[config.mk]
export PLATFORM = ihp-sg13g2
export DESIGN_NAME = on_off_logic
export DESIGN_NICKNAME = d
export VERILOG_FILES = /design/src/rtl/oven_pkg.sv /design/src/rtl/oven_sync.sv /design/src/rtl/on_off_logic.sv
export SDC_FILE = /design/constraint.sdc
export NUM_CORES = 1
export LEC_CHECK = 0
export ABC_AREA = 1
export BUFFER_PORTS_ARGS = -buffer_cell sg13g2_buf_2
export CORE_AREA = 20 20 83 86
export CTS_CLUSTER_SIZE = 8
export DETAILED_ROUTE_END_ITERATION = 16
export DIE_AREA = 0 0 103 106
export PLACE_DENSITY = 0.44
export SLEW_MARGIN = 20
export SYNTH_ARGS = -nofsm -noshare
export SYNTH_HDL_FRONTEND = slang
export SYNTH_SLANG_ARGS = --single-unit
[constraint.sdc]
create_clock -name clk -period 0.8 [get_ports clk]
set_input_delay 0.24 -clock clk [delete_from_list [all_inputs] [get_ports clk]]
set_output_delay 0.24 -clock clk [all_outputs]
set_load 0.005 [all_outputs]
[src/rtl/oven_pkg.sv]
// Shared constants for the microwave oven controller: synchronizer depth and
// the safe levels that input synchronizers load while rst is held.
package oven_pkg;

   localparam int OVEN_SYNC_STAGES_DEFAULT = 2;

   // Safe levels: buttons released, door treated as open, timer not expired.
   localparam logic BTN_IDLE   = 1'b1;
   localparam logic DOOR_SAFE  = 1'b0;
   localparam logic TIMER_SAFE = 1'b0;

endpackage : oven_pkg

[src/rtl/oven_sync.sv]
// Single-bit synchronizer of parameterised depth with a synchronous,
// active-high reset to a chosen level. STAGES = 0 passes the input straight through.
module oven_sync #(
   parameter int   STAGES  = 2,
   parameter logic RST_VAL = 1'b0
) (
   input  logic clk,
   input  logic rst,
   input  logic d,
   output logic q
);

   generate
      if (STAGES == 0) begin : g_bypass
         assign q = d;
      end else begin : g_chain
         logic [STAGES-1:0] chain;

         // NOTE: sequential state uses non-blocking assignments so every stage
         // samples the previous stage's old value, giving a true shift chain.
         always_ff @(posedge clk) begin
            if (rst) begin
               chain <= {STAGES{RST_VAL}};
            end else begin
               chain[0] <= d;
               for (int i = 1; i < STAGES; i++) begin
                  chain[i] <= chain[i-1];
               end
            end
         end

         assign q = chain[STAGES-1];
      end
   endgenerate

endmodule : oven_sync

[src/rtl/on_off_logic.sv]
// Start/stop decision for the magnetron: synchronizes the operator and door
// inputs, registers set/reset commands and holds the on/off latch as mag_on.
module on_off_logic
   import oven_pkg::*;
#(
   parameter int SYNC_STAGES = OVEN_SYNC_STAGES_DEFAULT
) (
   input  logic clk,
   input  logic rst,
   input  logic startn,
   input  logic stopn,
   input  logic clrn,
   input  logic door_closed,
   input  logic timer_done,
   output logic set,
   output logic reset,
   output logic mag_on
);

   logic s_startn;
   logic s_stopn;
   logic s_clrn;
   logic s_door_closed;
   logic s_timer_done;
   logic set_c;
   logic reset_c;

   oven_sync #(.STAGES(SYNC_STAGES), .RST_VAL(BTN_IDLE)) u_sync_start (
      .clk (clk),
      .rst (rst),
      .d   (startn),
      .q   (s_startn)
   );

   oven_sync #(.STAGES(SYNC_STAGES), .RST_VAL(BTN_IDLE)) u_sync_stop (
      .clk (clk),
      .rst (rst),
      .d   (stopn),
      .q   (s_stopn)
   );

   oven_sync #(.STAGES(SYNC_STAGES), .RST_VAL(BTN_IDLE)) u_sync_clr (
      .clk (clk),
      .rst (rst),
      .d   (clrn),
      .q   (s_clrn)
   );

   oven_sync #(.STAGES(SYNC_STAGES), .RST_VAL(DOOR_SAFE)) u_sync_door (
      .clk (clk),
      .rst (rst),
      .d   (door_closed),
      .q   (s_door_closed)
   );

   oven_sync #(.STAGES(SYNC_STAGES), .RST_VAL(TIMER_SAFE)) u_sync_timer (
      .clk (clk),
      .rst (rst),
      .d   (timer_done),
      .q   (s_timer_done)
   );

   // An open door or expired timer must never produce a start request.
   always_comb begin
      set_c   = !s_startn && s_door_closed && !s_timer_done;
      reset_c = !s_door_closed || !s_clrn || !s_stopn || s_timer_done;
   end

   // Both commands are reported unmasked; only the latch gives reset priority.
   always_ff @(posedge clk) begin
      if (rst) begin
         set    <= 1'b0;
         reset  <= 1'b1;
         mag_on <= 1'b0;
      end else begin
         set   <= set_c;
         reset <= reset_c;
         if (reset) begin
            mag_on <= 1'b0;
         end else if (set) begin
            mag_on <= 1'b1;
         end
      end
   end

endmodule : on_off_logic

==> impl_metrics.ini, run 1 <==
[clock_network]
path_clk_slew_ns = 0.07
cts_max_level = 1
cts_tree = done
cts_hold_buf = 0
postCtsSetupBuffers = 0
cts.sinks = 13
cts-root-buf = buf_2
cts_max_path_buffers = 2
cts_buffers = 3
cts-resized-gates = 0
insertion_delay_ns = 0.17

[power]
p_leak_nw = 172
vdd_drop_max_mv = 3.80
finalPower_mw = 1.11
power.density_nw_per_um2 = 1080

[sta]
tns_ns = 0
setup_viol = 0
final.setup.worst_slack_ns = 0.111
slew_viol_final = 0
timing.final.crit_share = 0.862
relSlewSlack = 0.963
clock.fmax_mhz = 1450
hold_viol_final = 0
clock_skew_ns = 0.00297
drv_fanout = 0
fin_hold_ws_ns = 0.210
rsz0062_at_grt = no
tightest_slew_ns = 0.0934
min_period_ns = 0.689

[synthesis]
avgSynthCellArea_sq_um = 24.4
yosysSeqAreaShare = 0.766
synth_seq_cells = 13
yosys.cell_types.count = 11
syn-cell-area_sq_um = 831
synth_cells = 34
ys.warnings.count = 1

[placed_design]
portBuffers = 9
place_area_sq_um = 1000
place_worst_setup_slack_ns = 0.146
gp_congestion = 0.474
dp_cells = 55
hpwl_um = 735

[worst_setup_path]
rrSetupSlack_ns = 0.33
criticalPathCategory = reg2out
crit_path_max_incr_delay_ns = 0.20
critPathLaunch = set
crit_buf_inv = 1
start_kind = flop
rr_worst_depth = 3
crit_path_end_kind = output port
r2r_start = u_sync_door.g_chain.chain[1]
critPathArrivalTime_ns = 0.45
path_depth = 1
worst-path-max-fanout = 2
crit_slowest_cell = dfrbpq_1
crit_path_end = set
path_cells = buf_2
required_ns = 0.56
reg2reg_to = reset
critPathTopFamily = flip-flops

[die]
fp.dieW_um = 103
chipHeight_um = 106
ios = 10
design.core.area_sq_um = 3770
start_util = 0.220
die_area_sq_um = 10900
nWellTaps = 0
placementRows = 16

[grt]
grt-ovfl-total = 0
grt_pass1_vias = 246
antenna_found_initial = 0
grt_max_degree = 8
grt_use_total = 0.0161
grt_pass1_wl_um = 1630

[run]
timing.max_cap.violations = 0

[worst_hold_path]
min-delay-path-class = in2reg

[final_layout]
final_cell_area_sq_um = 1030
nNetsFinal = 67
layout-drive-gt1-share = 0.271
stdcell_count = 59
area_growth_pct = 24.2
post-route-util = 0.274
antennaDiodeCount = 0

[detailed_routing]
avgViaCountPerCell = 3.78
via_count = 223
drc = 0
wl_per_cell_um = 16.6
drtIter0Drc = 9
routed_wl_um = 979
ant_nets = 0
dr.pass1.iters = 2

[outcome]
outcome = finished clean
-- cell type report --
cell class | instances | area, sq um
fill | 270 | 2740
sequential | 13 | 637
multi-input combinational | 17 | 165
tie | 13 | 94.3
timing repair buffer | 9 | 81.6
clock buffer | 3 | 27.2
inverter | 3 | 21.8
clock inverter | 1 | 5.44
-- placed cells by master, fill, tap and decap left out --
cell type / instances
nor3_2: 2
tiehi: 13
inv_1: 3
nand2_2: 1
inv_4: 1
nand2_1: 2
nor2b_1: 4
buf_2: 12
nor3_1: 1
dfrbpq_1: 13
nand2b_1: 6
nor2_1: 1
-- registers in the layout, summed over array words and instances, names as in the netlist --
name and flops:
set 1, u_sync_timer.g_chain.chain 2, u_sync_door.g_chain.chain 2, u_sync_start.g_chain.chain 2
mag_on 1, u_sync_clr.g_chain.chain 2, u_sync_stop.g_chain.chain 2, reset 1
-- synth_stat cells, drive strengths merged --
master / instances / area, sq um
dfrbpq: 13 / 637
nand2b: 6 / 54.4
nor2b: 4 / 36.3
inv: 3 / 21.8
nand2: 3 / 25.4
nor3: 3 / 41.7
nor2: 1 / 7.26
tiehi: 1 / 7.26
-- cell families (layout without fill, tap and decap cells) --
group,after synthesis,in the layout,share of synthesized area
flip-flops,13,13,0.766
other,1,13,0.00873
AND/OR/NAND/NOR,17,17,0.199
buffers and inverters,3,16,0.0262
-- per-layer routing --
metal   vias up  GRT usage  wire length, um  part of all wire
Metal1      152          -                -                 -
Metal2       71     0.0345              501              0.51
Metal3        0     0.0303              477              0.49
Metal4        0          0                0                 0
Metal5        -          0                0                 0
-- power breakdown --
part | internal, mW | total (mW) | switching (mW)
sequential | 0.861 | 0.865 | 0.00417
combinational | 0.0202 | 0.0392 | 0.0190
clock | 0.0792 | 0.209 | 0.129
total | 0.960 | 1.11 | 0.152
-- worst min-delay path by stage --
stage,cells after the start,slack [ns],from,to
after floorplan,1,0.23,u_sync_start.g_chain.chain[1],set
after detailed placement,1,0.23,u_sync_start.g_chain.chain[1],set
final,2,0.21,timer_done,u_sync_timer.g_chain.chain[0]
after global placement,1,0.23,u_sync_start.g_chain.chain[1],set
after CTS,2,0.20,timer_done,u_sync_timer.g_chain.chain[0]
after global routing,2,0.19,timer_done,u_sync_timer.g_chain.chain[0]
Power figures use the tool's default switching activity.
==> run 2: changes to the inputs <==
--- a/config.mk
+++ b/config.mk
@@ -8,10 +8,12 @@
 export ABC_AREA = 1
 export BUFFER_PORTS_ARGS = -buffer_cell sg13g2_buf_2
 export CORE_AREA = 20 20 83 86
+export CTS_CLUSTER_DIAMETER = 100
 export CTS_CLUSTER_SIZE = 8
 export DETAILED_ROUTE_END_ITERATION = 16
 export DIE_AREA = 0 0 103 106
 export PLACE_DENSITY = 0.44
+export SETUP_SLACK_MARGIN = 0.3
 export SLEW_MARGIN = 20
 export SYNTH_ARGS = -nofsm -noshare
 export SYNTH_HDL_FRONTEND = slang
==> run 2 against run 1 <==
Cell count up 5.1%. Worst setup slack gained 0.0093 ns. Sequential share of layout area shrank 1.3 points. Cell area up 2.1%. Core utilization rose by 0.58 points. Global-route usage barely moved. Flip-flop and latch count is the same. Count of clock-buffer cells in the layout stayed put. Clock skew is 0.00070 ns higher. Die area did not move. Critical path type unchanged. Critical endpoint unchanged. Largest cell class unchanged. Largest power group unchanged.
==> impl_metrics.ini, run 2 (synthesis gave the netlist of run 1 again) <==
[power]
p_int_mw = 0.961
vdd_drop_max_mv = 3.76
pwr-share-seq = 0.778
switchingPower_mw = 0.152
power.density_nw_per_um2 = 1060
combPwrFrac = 0.036
finalPower_mw = 1.11
swShare = 0.136
power_frac_clock = 0.187
p_leak_nw = 171

[grt]
grt_max_degree = 8
grt_pass1_vias = 251
use_metal4 = 0
metal2_usage = 0.0354
grt_pass1_wl_um = 1670
grt_use_total = 0.0163
grt-ovfl-total = 0
busiest_layer = Metal2
antenna_found_initial = 0
grt_util_metal3 = 0.0303

[worst_setup_path]
crit_slowest_cell = dfrbpq_1
crit_path_end = set
crit_buf_inv = 1
worst-path-max-fanout = 2
rrSetupSlack_ns = 0.32
required_ns = 0.56
critPathArrivalTime_ns = 0.44
path_cells = buf_2
criticalPathCategory = reg2out
critPathLaunch = set
r2r_start = set
reg2reg_to = mag_on
start_kind = flop
crit_path_end_kind = output port
path_depth = 1
critPathTopFamily = flip-flops
crit_path_max_incr_delay_ns = 0.20
rr_worst_depth = 3

[final_layout]
nNetsFinal = 70
layout-drive-gt1-share = 0.258
area_growth_pct = 26.9
final_cell_mix = dfrbpq_1, tiehi, buf_2, nand2b_1, nor2b_1
antennaDiodeCount = 0
fillers = 269

[clock_network]
cts-resized-gates = 0
cts.sinks = 13
cts_buffers = 3
cts-root-buf = buf_2
insertion_delay_ns = 0.17
cts_max_path_buffers = 2
cts_tree = done
path_clk_slew_ns = 0.07
cts_hold_buf = 0
cts_max_level = 1

[die]
start_util = 0.220
nWellTaps = 0
die_area_sq_um = 10900
fp.dieW_um = 103
placementRows = 16
ios = 10
design.core.area_sq_um = 3770
chipHeight_um = 106

[placed_design]
place_worst_setup_slack_ns = 0.146
gp_congestion = 0.474
portBuffers = 9
hpwl_um = 735

[detailed_routing]
metal3WireLength_um = 478
avgViaCountPerCell = 3.73
wl_per_cell_um = 16.0
drc = 0
dr.pass1.iters = 2
wl_metal4_um = 0
wl_metal2_um = 515
ant_nets = 0
drtIter0Drc = 10
routed_wl_um = 994
via_count = 231

[outcome]
outcome = finished clean

[sta]
hold_viol_final = 0
slew_viol_final = 0
tightest_slew_ns = 0.0938
final.setup.worst_slack_ns = 0.120
drv_fanout = 0
timing.final.crit_share = 0.850
relSlewSlack = 0.963
clock.fmax_mhz = 1470
rsz0062_at_grt = yes
tns_ns = 0
setup_viol = 0
min_period_ns = 0.680
clock_skew_ns = 0.00367

[run]
timing.max_cap.violations = 0

[worst_hold_path]
min-delay-path-class = in2reg
==> run 2: cell types whose count changed in the layout (fill, tap and decap cells not counted), sizes merged <==
cell and delta:
buf +3
==> run 2: power by group through the flow <==
stage / registers (mW) / logic [mW] / clock network (mW)
floorplan: 0.881 / 0.0231 / 0
global placement: 0.882 / 0.0387 / 0
detailed placement: 0.882 / 0.0396 / 0
CTS: 0.863 / 0.0402 / 0.226
global route: 0.862 / 0.0457 / 0.252
finish: 0.865 / 0.0398 / 0.208
==> run 2: area by class of cell <==
| type | count | area (sq um) | share of cell area |
|---|---|---|---|
| Inverter | 3 | 21.8 | 0.0207 |
| Tie cell | 13 | 94.3 | 0.0895 |
| Multi-Input combinational cell | 17 | 165 | 0.157 |
| Timing Repair Buffer | 12 | 103 | 0.0981 |
| Sequential cell | 13 | 637 | 0.604 |
| Clock buffer | 3 | 27.2 | 0.0258 |
| Clock inverter | 1 | 5.44 | 0.00516 |
==> run 2: worst min path at each step <==
stage                                  startpoint                            end  cells past startpoint
floorplan           u_sync_start.g_chain.chain[1]                            set                      1
global placement    u_sync_start.g_chain.chain[1]                            set                      1
detailed placement  u_sync_start.g_chain.chain[1]                            set                      1
CTS                                    timer_done  u_sync_timer.g_chain.chain[0]                      2
global route                           timer_done  u_sync_timer.g_chain.chain[0]                      2
finish                                 timer_done  u_sync_timer.g_chain.chain[0]                      2
==> run 2: layer usage <==
| metal | up-vias | share of wire |
|---|---|---|
| Metal5 | - | 0 |
| Metal4 | 0 | 0 |
| Metal3 | 0 | 0.48 |
| Metal2 | 74 | 0.52 |
| Metal1 | 157 | - |
==> run 2: repair_timing <==
item                       4_1_cts  5_1_grt
pin swaps                        0        0
setup buffers                    2        1
setup endpoints to repair        3        4
==> run 2: metrics by stage <==
stage | hold WS [ns] | area [sq um] | utilization | std cells
floorplan | 0.230 | 918 | - | 46
global placement | 0.234 | 1000 | 0.265 | 55
detailed placement | 0.235 | 1000 | 0.265 | 55
CTS | 0.201 | 1050 | 0.277 | 61
global route | 0.188 | 1050 | 0.279 | 62
finish | 0.210 | 1050 | 0.279 | 62
